### src/rtl/dcache_ctrl.sv
// dcache_ctrl: sequences a multi-way data cache array for the LSQ.
// One load/store at a time; misses fetch the 64-bit line from tagged
// memory, fill it and replay the lookup. Stores are write-allocate and
// write-through (array updated, merged line written to memory).
// Optional build macro: DCACHE_CTRL_PERF_EN adds perf_hits/perf_misses.
module dcache_ctrl #(
  parameter int IDX_WIDTH = 5,
  parameter int TAG_WIDTH = 27
) (
  input  logic                 clock,
  input  logic                 reset,
  input  logic                 lsq_req_valid,
  output logic                 lsq_req_ready,
  input  logic                 lsq_req_is_store,
  input  logic [31:0]          lsq_req_addr,
  input  logic [2:0]           lsq_req_size,
  input  logic [31:0]          lsq_req_data,
  output logic                 lsq_resp_valid,
  output logic [31:0]          lsq_resp_data,
  output logic                 cache_rd_en,
  output logic [IDX_WIDTH-1:0] cache_rd_idx,
  output logic [TAG_WIDTH-1:0] cache_rd_tag,
  input  logic                 cache_rd_valid,
  input  logic [63:0]          cache_rd_data,
  output logic                 cache_wr_en_mem,
  output logic                 cache_wr_en_lsq,
  output logic [IDX_WIDTH-1:0] cache_wr_idx,
  output logic [TAG_WIDTH-1:0] cache_wr_tag,
  output logic [63:0]          cache_wr_data,
  output logic [2:0]           cache_size,
  output logic                 cache_offset,
  output logic [1:0]           proc2mem_command,
  output logic [31:0]          proc2mem_addr,
  output logic [63:0]          proc2mem_data,
  input  logic [3:0]           mem2proc_response,
  input  logic [3:0]           mem2proc_tag,
  input  logic [63:0]          mem2proc_data
`ifdef DCACHE_CTRL_PERF_EN
  ,
  output logic [31:0]          perf_hits,
  output logic [31:0]          perf_misses
`endif
);

  typedef enum logic [2:0] {
    S_IDLE, S_LOOKUP, S_MISS_REQ, S_MISS_WAIT, S_FILL, S_ST_WR, S_ST_MEM, S_RESP
  } state_e;

  state_e      state_q, state_d;
  logic        is_store_q, is_store_d;
  logic [31:0] addr_q, addr_d;
  logic [2:0]  size_q, size_d;
  logic [31:0] data_q, data_d;
  logic [3:0]  mem_tag_q, mem_tag_d;
  logic [63:0] line_q, line_d;       // fill line, then merged store line
  logic [31:0] resp_data_q, resp_data_d;

  // Pick the addressed word/half/byte out of a line and extend it.
  function automatic logic [31:0] load_extract(input logic [63:0] line,
                                               input logic [2:0] a,
                                               input logic [2:0] sz);
    logic [31:0] w;
    logic [31:0] sh;
    logic [31:0] res;
    w  = a[2] ? line[63:32] : line[31:0];
    sh = w >> {a[1:0], 3'b000};
    case (sz[1:0])
      2'b00:   res = sz[2] ? {24'h000000, sh[7:0]} : {{24{sh[7]}}, sh[7:0]};
      2'b01:   res = sz[2] ? {16'h0000, sh[15:0]} : {{16{sh[15]}}, sh[15:0]};
      default: res = w;
    endcase
    return res;
  endfunction

  // Substitute right-aligned store bytes into a line at byte offset a.
  function automatic logic [63:0] store_merge(input logic [63:0] line,
                                              input logic [2:0] a,
                                              input logic [2:0] sz,
                                              input logic [31:0] d);
    logic [63:0] mask;
    logic [63:0] wd;
    logic [5:0]  sh;
    sh = {a, 3'b000};
    case (sz[1:0])
      2'b00:   begin mask = 64'h0000_0000_0000_00FF; wd = {56'h0, d[7:0]};  end
      2'b01:   begin mask = 64'h0000_0000_0000_FFFF; wd = {48'h0, d[15:0]}; end
      default: begin mask = 64'h0000_0000_FFFF_FFFF; wd = {32'h0, d};       end
    endcase
    return (line & ~(mask << sh)) | (wd << sh);
  endfunction

  // State and datapath registers; reset abandons any transaction in flight.
  always_ff @(posedge clock or negedge reset) begin
    if (!reset) begin
      state_q     <= S_IDLE;
      is_store_q  <= 1'b0;
      addr_q      <= 32'h0;
      size_q      <= 3'b000;
      data_q      <= 32'h0;
      mem_tag_q   <= 4'h0;
      line_q      <= 64'h0;
      resp_data_q <= 32'h0;
    end else begin
      state_q     <= state_d;
      is_store_q  <= is_store_d;
      addr_q      <= addr_d;
      size_q      <= size_d;
      data_q      <= data_d;
      mem_tag_q   <= mem_tag_d;
      line_q      <= line_d;
      resp_data_q <= resp_data_d;
    end
  end

  // Next-state and datapath update.
  always_comb begin
    state_d     = state_q;
    is_store_d  = is_store_q;
    addr_d      = addr_q;
    size_d      = size_q;
    data_d      = data_q;
    mem_tag_d   = mem_tag_q;
    line_d      = line_q;
    resp_data_d = resp_data_q;
    case (state_q)
      S_IDLE: begin
        if (lsq_req_valid) begin
          is_store_d = lsq_req_is_store;
          addr_d     = lsq_req_addr;
          size_d     = lsq_req_size;
          data_d     = lsq_req_data;
          state_d    = S_LOOKUP;
        end else begin
          state_d = S_IDLE;
        end
      end
      S_LOOKUP: begin
        if (!cache_rd_valid) begin
          state_d = S_MISS_REQ;
        end else if (is_store_q) begin
          line_d  = store_merge(cache_rd_data, addr_q[2:0], size_q, data_q);
          state_d = S_ST_WR;
        end else begin
          resp_data_d = load_extract(cache_rd_data, addr_q[2:0], size_q);
          state_d     = S_RESP;
        end
      end
      S_MISS_REQ: begin
        if (mem2proc_response != 4'h0) begin
          mem_tag_d = mem2proc_response;
          state_d   = S_MISS_WAIT;
        end else begin
          state_d = S_MISS_REQ;
        end
      end
      S_MISS_WAIT: begin
        if ((mem2proc_tag == mem_tag_q) && (mem_tag_q != 4'h0)) begin
          line_d  = mem2proc_data;
          state_d = S_FILL;
        end else begin
          state_d = S_MISS_WAIT;
        end
      end
      S_FILL:  state_d = S_LOOKUP;
      S_ST_WR: state_d = S_ST_MEM;
      S_ST_MEM: begin
        if (mem2proc_response != 4'h0) begin
          state_d = S_RESP;
        end else begin
          state_d = S_ST_MEM;
        end
      end
      S_RESP:  state_d = S_IDLE;
      default: state_d = S_IDLE;
    endcase
  end

  // State-decoded strobes and data buses.
  always_comb begin
    lsq_req_ready    = 1'b0;
    lsq_resp_valid   = 1'b0;
    cache_rd_en      = 1'b0;
    cache_wr_en_mem  = 1'b0;
    cache_wr_en_lsq  = 1'b0;
    cache_wr_data    = 64'h0;
    proc2mem_command = 2'd0;
    proc2mem_data    = 64'h0;
    case (state_q)
      S_IDLE:     lsq_req_ready = 1'b1;
      S_LOOKUP:   cache_rd_en = 1'b1;
      S_MISS_REQ: proc2mem_command = 2'd1;
      S_FILL: begin
        cache_wr_en_mem = 1'b1;
        cache_wr_data   = line_q;
      end
      S_ST_WR: begin
        cache_wr_en_lsq = 1'b1;
        cache_wr_data   = {32'h0, data_q};
      end
      S_ST_MEM: begin
        proc2mem_command = 2'd2;
        proc2mem_data    = line_q;
      end
      S_RESP:  lsq_resp_valid = 1'b1;
      default: lsq_req_ready = 1'b0;
    endcase
  end

  assign lsq_resp_data = resp_data_q;
  assign cache_rd_idx  = addr_q[IDX_WIDTH+2:3];
  assign cache_rd_tag  = addr_q[31:IDX_WIDTH+3];
  assign cache_wr_idx  = addr_q[IDX_WIDTH+2:3];
  assign cache_wr_tag  = addr_q[31:IDX_WIDTH+3];
  assign cache_size    = size_q;
  assign cache_offset  = addr_q[2];
  assign proc2mem_addr = {addr_q[31:3], 3'b000};

`ifdef DCACHE_CTRL_PERF_EN
  logic        first_q, first_d;
  logic [31:0] hits_q, hits_d;
  logic [31:0] misses_q, misses_d;

  // Count only the first probe of each request; saturate at all-ones.
  always_comb begin
    first_d  = first_q;
    hits_d   = hits_q;
    misses_d = misses_q;
    if (state_q == S_IDLE && lsq_req_valid) begin
      first_d = 1'b1;
    end else if (state_q == S_LOOKUP) begin
      first_d = 1'b0;
      if (first_q && cache_rd_valid && hits_q != 32'hFFFF_FFFF) begin
        hits_d = hits_q + 32'd1;
      end else if (first_q && !cache_rd_valid && misses_q != 32'hFFFF_FFFF) begin
        misses_d = misses_q + 32'd1;
      end else begin
        hits_d = hits_q;
      end
    end else begin
      first_d = first_q;
    end
  end

  // Performance counter registers.
  always_ff @(posedge clock or negedge reset) begin
    if (!reset) begin
      first_q  <= 1'b0;
      hits_q   <= 32'h0;
      misses_q <= 32'h0;
    end else begin
      first_q  <= first_d;
      hits_q   <= hits_d;
      misses_q <= misses_d;
    end
  end

  assign perf_hits   = hits_q;
  assign perf_misses = misses_q;
`else
  // Performance counters are not built in this configuration.
`endif

endmodule

### config.mk
export PLATFORM = asap7
export DESIGN_NAME = dcache_ctrl
export DESIGN_NICKNAME = d
export VERILOG_FILES = /design/src/rtl/dcache_ctrl.sv
export SDC_FILE = /design/constraint.sdc
export NUM_CORES = 1
export LEC_CHECK = 0
export ABC_AREA = 0
export BUFFER_PORTS_ARGS = -buffer_cell BUFx2_ASAP7_75t_R
export CORE_AREA = 1 1 20.2 20.4
export CORNER = BC
export DETAILED_ROUTE_END_ITERATION = 6
export DIE_AREA = 0 0 21.2 21.4
export MAX_ROUTING_LAYER = M5
export PLACE_DENSITY = 0.83
export SLEW_MARGIN = 20
export SYNTH_ARGS = -nofsm -noshare
export SYNTH_HDL_FRONTEND = slang
export SYNTH_SLANG_ARGS = --single-unit
export TNS_END_PERCENT = 1
### constraint.sdc
# times in ps, capacitances in fF
create_clock -name clock -period 390 [get_ports clock]
set_clock_uncertainty 20 [all_clocks]
set_input_delay 39 -clock clock [delete_from_list [all_inputs] [get_ports clock]]
set_output_delay 39 -clock clock [all_outputs]
set_load 5 [all_outputs]
==> flow_summary.ini, run 1 <==
[floorplan]
die-area_sq_um = 454
die_x_um = 21.2
num_io_pins = 475
die_y_um = 21.4
initial_core_util_pct = 49.3
core.rowCount = 71
core_sq_um = 367

[drt]
routed_wl_um = 6690
vias_per_cell = 7.40
dr.pass1.iters = 4
drtIter0Drc = 623
vias = 18900
drt-wirelength-per-cell_um = 2.61
drc = 0
postRouteAntennaNets = 0

[sta]
setup_viol = 0
fin_crit_sh_pct = 96.4
hold_viol = 0
rsz0062_at_grt = false
drv_slew = 0
tightestPinTransition_ps = 150
period_minus_slack_ps = 376
fin_tns_setup_ps = 0
slew_headroom_pct = 53.0
timing.fmax_ghz = 2.66

[clock_network]
cts_tree = built
clockBufferDepth = 2
h-tree-depth = 4
clk_pin_slew_worst_paths_ps = 14
clk_latency_ps = 68
root_buffer = BUFx4
clock_sinks = 171
cts_buffers = 17

[setup_path]
crit_path_top_delay_cell = DFFASRHQNx1
cp_num_buf_inv = 2
required_ps = 331
slowest_delay_ps = 76
crit_path_max_fanout = 35
path_class = reg -> out
cp.arrival_ps = 317
end_kind = primary output
crit_family = flip-flops
cp-start-kind = flop
crit_chain = OR3x2, BUFx6f, NOR2x1, BUFx2

[status]
status = completed

[grt]
grt-ovfl-total = 0
grt_pass1_wl_um = 9360
grt_max_degree = 74
first_global_vias = 16400
track_usage_pct = 21.7

[synthesis]
synth.distinct_cells = 37
syn_avg_cell_area_sq_um = 0.127
synthTopCellsByArea = DFFASRHQNx1, NOR2x1, BUFx2
synth_top_area_share_pct = 35.8
seq_area_frac_synth_pct = 35.8
synth_area_sq_um = 181
synthCells = 1426
ys_warn_count = 1
ys_ff_latch = 171
synth_top_area_cell = DFFASRHQNx1

[power_and_ir_drop]
power_mw = 6.75
power.density_nw_per_um2 = 26300
p_leak_nw = 129
irDropWorstVdd_v = 0.00858

[finish]
layout_commonest_cell = BUFx2
mostFrequentLayoutCells = BUFx2, NOR2x1, DFFASRHQNx1, TIEHIx1, INVx1
layout-drive-gt1-share_pct = 52.9
fill_cells = 1626
nNetsFinal = 2613
area_growth_pct = 41.8
insertedDiodeCount = 0

[place]
io_buffers = 465
dp_hpwl_um = 4740
gp_congestion = 0.747

[min_path]
hold_path_class = in -> reg

[job]
cap_violations = 0
cells by family (layout without fill, tap and decap cells):
| group | after synthesis | after routing | synth area share (%) |
|---|---|---|---|
| xor gates and xnor gates | 5 | 5 | 0.443 |
| and+or+nand+nor | 356 | 356 | 17.4 |
| other | 2 | 180 | 0.0483 |
| AOI/OAI and AO/OA | 517 | 517 | 32.8 |
| DFF | 171 | 171 | 35.8 |
| buffers and inverters | 375 | 1189 | 13.5 |
routing by layer:
| metal | vias to the layer above | wire (um) | GRT usage (%) |
|---|---|---|---|
| M7 | - | 0 | - |
| M4 | 370 | 1100 | 6.23 |
| M1 | 6578 | - | - |
| M3 | 2387 | 3230 | 33.8 |
| M2 | 9603 | 1980 | 35.7 |
| M6 | 0 | 0 | - |
| M5 | 0 | 384 | 5.85 |
power breakdown:
part           switching [mW]  total, mW  internal (mW)
clock                   0.315      0.594          0.279
sequential              0.512       1.68           1.17
combinational            2.43       4.47           2.04
total                    3.26       6.75           3.49
worst reg2reg max path, stage by stage, from the launching register on:
cell and delay, ps:
DFFASRHQNx1 39, BUFx3 25, NOR2x1 27, NAND2x2 32
AO21x1 35, AND2x4 41, OA211x2 70, BUFx2 16
AOI21x1 9
synthesized netlist by cell type, drive strengths merged:
| cell type | n |
|---|---|
| AO222 | 8 |
| NAND3 | 1 |
| BUF | 227 |
| AOI211 | 5 |
| AND3 | 7 |
| AND4 | 2 |
| AO221 | 33 |
| OAI22 | 53 |
| OR4 | 3 |
| OAI21 | 38 |
| OA222 | 6 |
| DFFASRHQN | 171 |
| AND2 | 47 |
| AO21 | 156 |
| XOR2 | 5 |
| OR2 | 25 |
| AOI22 | 29 |
| OR3 | 22 |
| AND5 | 1 |
| INV | 148 |
| AO22 | 5 |
| NAND2 | 50 |
| OA21 | 78 |
| OA211 | 46 |
| TIEHI | 1 |
| NOR2 | 198 |
| AO32 | 41 |
| AOI21 | 19 |
| TIELO | 1 |
state kept, by name (all words and copies together), names as in the netlist:
name and cells:
state_q 3, data_q 32, lsq_resp_data 32, is_store_q 1
line_q 64, mem_tag_q 4, addr_q 32, cache_size 3
worst paths after layout:
check,slack (ps),depth (start not counted),end,startpoint
setup / recovery,14,4,proc2mem_data[0],state_q[2]
hold / removal,1,5,line_q[45],cache_rd_data[45]
setup reg to reg,61,8,line_q[3],state_q[0]
hold reg to reg,19,1,lsq_resp_data[29],lsq_resp_data[29]
max in group asynchronous,280,5,line_q[17],reset
min in group asynchronous,5,5,line_q[2],reset
area by class of cell:
type,count,area (sq um),share of cell area [%]
Multi-Input combinational cell,878,91.9,35.8
Timing Repair Buffer,1009,74.6,29.1
Sequential cell,171,64.8,25.2
Tie cell,180,7.87,3.07
Inverter,148,6.53,2.54
Tap cell,142,4.14,1.61
Clock inverter,15,3.59,1.40
Clock buffer,17,3.37,1.31
stage by stage:
step                worst slack [ps]  hold slack (ps)  util, %  area (sq um)  instances
floorplan                        129             2.10        -           189       1604
detailed placement              65.8             18.8     57.8           212       2015
global route                    15.0            -1.16     69.9           257       2560
CTS                             4.27            -14.3     67.8           249       2458
global placement                73.8             18.5     57.8           212       2015
finish                          14.1             1.44     69.9           257       2560
timing repair:
action	CTS	global route
setup buffers	0	5
gates resized for setup	0	0
setup endpoints to repair	0	23
hold buffers	411	97
hold endpoints to repair	195	96
Power figures use the tool's default switching activity.
==> run 2, diff against run 1 <==
--- a/config.mk
+++ b/config.mk
@@ -13,6 +13,7 @@
 export DIE_AREA = 0 0 21.2 21.4
 export MAX_ROUTING_LAYER = M5
 export PLACE_DENSITY = 0.83
+export RECOVER_POWER = 25
 export SLEW_MARGIN = 20
 export SYNTH_ARGS = -nofsm -noshare
 export SYNTH_HDL_FRONTEND = slang
==> flow_summary.ini, run 2 (synthesis gave the netlist of run 1 again) <==
[place]
dp_hpwl_um = 4740
io_buffers = 465
gp_congestion = 0.747

[finish]
area_growth_pct = 41.7
nNetsFinal = 2613
layout_commonest_cell = BUFx2
insertedDiodeCount = 0
largest_reg_flops = 64
mostFrequentLayoutCells = BUFx2, NOR2x1, DFFASRHQNx1, TIEHIx1, INVx1
layout-drive-gt1-share_pct = 52.9
fill_cells = 1629
top_register = line_q

[sta]
fin_crit_sh_pct = 97.0
slew_headroom_pct = 37.0
timing.fmax_ghz = 2.64
hold_viol = 0
setup_viol = 0
fin_tns_setup_ps = 0
whs_ps = 1.52
tightestPinTransition_ps = 202
rsz0062_at_grt = false
drv_slew = 0
period_minus_slack_ps = 378

[grt]
first_global_vias = 16400
track_usage_pct = 21.7
grt-ovfl-total = 0
grt_max_degree = 74
grt_pass1_wl_um = 9360

[setup_path]
required_ps = 331
cp.arrival_ps = 319
r2r-start = state_q[0]
end_kind = primary output
crit_path_max_fanout = 35
path_class = reg -> out
cp-startpoint = state_q[2]
r2r-end = line_q[5]
reg2reg_slack_ps = 61
reg2regPathDepth = 8
cp-start-kind = flop

[clock_network]
clockBufferDepth = 2
clk_pin_slew_worst_paths_ps = 14
cts_tree = built
h-tree-depth = 4
root_buffer = BUFx4
cts_buffers = 17
clk_latency_ps = 68
clock_sinks = 171

[drt]
dr.pass1.iters = 5
vias = 19000
postRouteAntennaNets = 0
dr_wl_m4_um = 1070
drtIter0Drc = 625
drt-wirelength-per-cell_um = 2.62
routed_wl_um = 6710
vias_per_cell = 7.42
drc = 0
m2Wirelength_um = 2020
wl_m3_um = 3250

[power_and_ir_drop]
power.density_nw_per_um2 = 26300
p_leak_nw = 129
irDropWorstVdd_v = 0.00858

[floorplan]
initial_core_util_pct = 49.3
core.rowCount = 71
num_io_pins = 475
die-area_sq_um = 454
die_y_um = 21.4
core_sq_um = 367
die_x_um = 21.2

[min_path]
min_to = line_q[45]
whs_path_depth = 5
hold_path_class = in -> reg
hp-start = cache_rd_data[45]

[status]
status = completed

[job]
cap_violations = 0
run 2: changes by cell type in the layout (fill, tap and decap cells not counted):
cell    change
BUFx2       +4
BUFx6f      -2
BUFx3       -2
run 2: layout make-up:
class	instances	area (sq um)	share of cell area (%)
timing repair buffer	1009	74.5	29.0
tie	180	7.87	3.07
clock buffer	17	3.37	1.31
tap	142	4.14	1.61
multi-input combinational	878	91.9	35.8
sequential	171	64.8	25.3
clock inverter	15	3.59	1.40
inverter	148	6.53	2.54
run 2: power by group:
group	switching, mW	total, mW	internal, mW
registers	0.512	1.69	1.17
logic	2.43	4.47	2.04
clock network	0.315	0.594	0.279
run 2: worst max-delay path, stage by stage (launching register included):
cell and delay [ps]:
DFFASRHQNx1 76, OR3x2 57, BUFx6f 29, NOR2x1 20, BUFx2 24
run 2: worst max path at each step:
stage	slack, ps	cells past startpoint	end
after CTS	4	5	cache_wr_data[23]
after floorplan	129	6	cache_wr_data[21]
final	12	4	proc2mem_data[7]
after global placement	74	6	line_q[29]
after detailed placement	66	6	line_q[5]
after global routing	15	4	proc2mem_data[2]
run 2: metrics by stage:
| stage | utilization, % | worst slack, ps | instances | area, sq um | power [mW] |
|---|---|---|---|---|---|
| after global placement | 57.8 | 73.8 | 2015 | 212 | 5.50 |
| after detailed placement | 57.8 | 65.8 | 2015 | 212 | 5.54 |
| after floorplan | - | 129 | 1604 | 189 | 5.03 |
| after global routing | 69.8 | 15.0 | 2560 | 257 | 6.88 |
| after CTS | 67.8 | 4.27 | 2458 | 249 | 6.56 |
| final | 69.8 | 11.9 | 2560 | 257 | 6.75 |
run 2: repair_timing:
| action | in CTS | in global routing |
|---|---|---|
| setup buffers | 0 | 5 |
| hold buffers | 411 | 97 |
| endpoints found under the hold margin | 195 | 96 |
| gates resized for setup | 0 | 0 |
| setup endpoints to repair | 0 | 23 |
run 2: metal layers:
| metal | up-vias | part of all wire, % | GRT usage [%] |
|---|---|---|---|
| M4 | 368 | 16 | 6.23 |
| M5 | 0 | 5.6 | 5.85 |
| M3 | 2310 | 48 | 33.8 |
| M6 | 0 | 0 | - |
| M2 | 9729 | 30 | 35.7 |
| M7 | - | 0 | - |
| M1 | 6578 | - | - |
==> run 3, diff against run 2 <==
--- a/config.mk
+++ b/config.mk
@@ -11,9 +11,11 @@
 export CORNER = BC
 export DETAILED_ROUTE_END_ITERATION = 6
 export DIE_AREA = 0 0 21.2 21.4
+export HOLD_SLACK_MARGIN = 15.0
 export MAX_ROUTING_LAYER = M5
 export PLACE_DENSITY = 0.83
 export RECOVER_POWER = 25
+export SETUP_SLACK_MARGIN = 15.0
 export SLEW_MARGIN = 20
 export SYNTH_ARGS = -nofsm -noshare
 export SYNTH_HDL_FRONTEND = slang
==> flow_summary.ini, run 3 (synthesis gave the netlist of run 1 again) <==
[clock_network]
clk_pin_slew_worst_paths_ps = 14
clock_sinks = 171
clk_latency_ps = 68
h-tree-depth = 4
clockBufferDepth = 2
cts_buffers = 17
root_buffer = BUFx4
cts_tree = built

[grt]
grt_pass1_wl_um = 9470
first_global_vias = 16500
grt-ovfl-total = 0
track_usage_pct = 22.0
grt_max_degree = 74

[floorplan]
die_x_um = 21.2
die-area_sq_um = 454
die_y_um = 21.4
num_io_pins = 475
core.rowCount = 71
core_sq_um = 367
initial_core_util_pct = 49.3

[setup_path]
crit_path_top_delay_cell = DFFASRHQNx1
slowest_delay_ps = 76
crit_chain = OR3x2, BUFx6f, NOR2x1, BUFx2
required_ps = 331
crit_path_max_fanout = 35
cp-start-kind = flop
cp.arrival_ps = 317
path_class = reg -> out
end_kind = primary output

[sta]
rsz0062_at_grt = false
setup_slack_ps = 13.6
timing.fmax_ghz = 2.66
period_minus_slack_ps = 376
whs_ps = 15.6
setup_viol = 0
fin_crit_sh_pct = 96.5
drv_slew = 0
tightestPinTransition_ps = 197
hold_viol = 0
fin_tns_setup_ps = 0
slew_headroom_pct = 38.5

[finish]
largest_reg_flops = 64
fin_util_pct = 74.9
layout_commonest_cell = BUFx2
final_cells = 2817
mostFrequentLayoutCells = BUFx2, NOR2x1, DFFASRHQNx1, TIEHIx1, INVx1
layout-drive-gt1-share_pct = 57.4
insertedDiodeCount = 0
top_register = line_q
stdcell_area_sq_um = 275
nNetsFinal = 2870
area_growth_pct = 52.1

[place]
placed_cell_area_sq_um = 212
gp_congestion = 0.747
dp_hpwl_um = 4740
place_inst = 2015
pre_cts_slack_ps = 65.8
io_buffers = 465

[power_and_ir_drop]
power_mw = 7.11
p_leak_nw = 142
irDropWorstVdd_v = 0.00872
power.density_nw_per_um2 = 25800

[drt]
drc = 0
drt-wirelength-per-cell_um = 2.63
drtIter0Drc = 591
dr.pass1.iters = 5
postRouteAntennaNets = 0
vias_per_cell = 7.32
vias = 20600
routed_wl_um = 7410

[min_path]
hold_path_class = in -> reg

[job]
cap_violations = 0

[status]
status = completed
[run 3: cell types whose count changed in the layout (fill, tap and decap cells not counted)]
| cell | previous run | this run |
|---|---|---|
| OR3x4 | 0 | 1 |
| BUFx3 | 25 | 22 |
| OR3x2 | 2 | 1 |
| BUFx2 | 976 | 1236 |
[run 3: repair_timing]
item / CTS / global route
hold buffers: 411 / 357
endpoints found under the setup margin: 18 / 46
hold endpoints to repair: 217 / 157
resized for setup: 1 / 0
pin swaps: 0 / 0
setup buffers: 1 / 1
[run 3: final timing paths]
check / startpoint / end / slack, ps / cells past startpoint
worst max-delay path: state_q[2] / proc2mem_data[7] / 14 / 4
worst min-delay path: mem2proc_data[43] / line_q[43] / 16 / 7
worst max register to register: state_q[1] / line_q[1] / 39 / 9
worst min register to register: lsq_resp_data[10] / lsq_resp_data[10] / 19 / 1
max in group asynchronous: reset / lsq_resp_data[20] / 248 / 6
min in group asynchronous: reset / data_q[13] / 24 / 5
[run 3: final cells by class]
cell class / count / area [sq um]
multi-input cells: 878 / 91.9
clock inverters: 15 / 3.59
fillers: 1494 / 92.1
well taps: 142 / 4.14
flip-flops and latches: 171 / 64.8
repair buffers: 1266 / 93.2
inverters: 148 / 6.53
clock buffers: 17 / 3.37
tie cells: 180 / 7.87
[run 3: per-layer routing]
metal	global-route usage [%]	wire, um	up-vias
M6	-	0	0
M7	-	0	-
M5	6.25	465	0
M3	34.4	3640	2587
M1	-	-	7092
M2	36.0	2120	10500
M4	6.20	1190	423
[run 3: worst max-delay path, delay by kind of cell, from the launching register on]
family,cells,cell delay (ps)
buffers and inverters,2,53
and+or+nand+nor,2,80
DFF,1,76
[run 3: power by group]
part | internal, mW | leakage [nW] | total [mW] | switching (mW)
logic | 2.26 | 117 | 4.81 | 2.55
clock network | 0.279 | 4.63 | 0.598 | 0.318
registers | 1.17 | 20.0 | 1.70 | 0.525
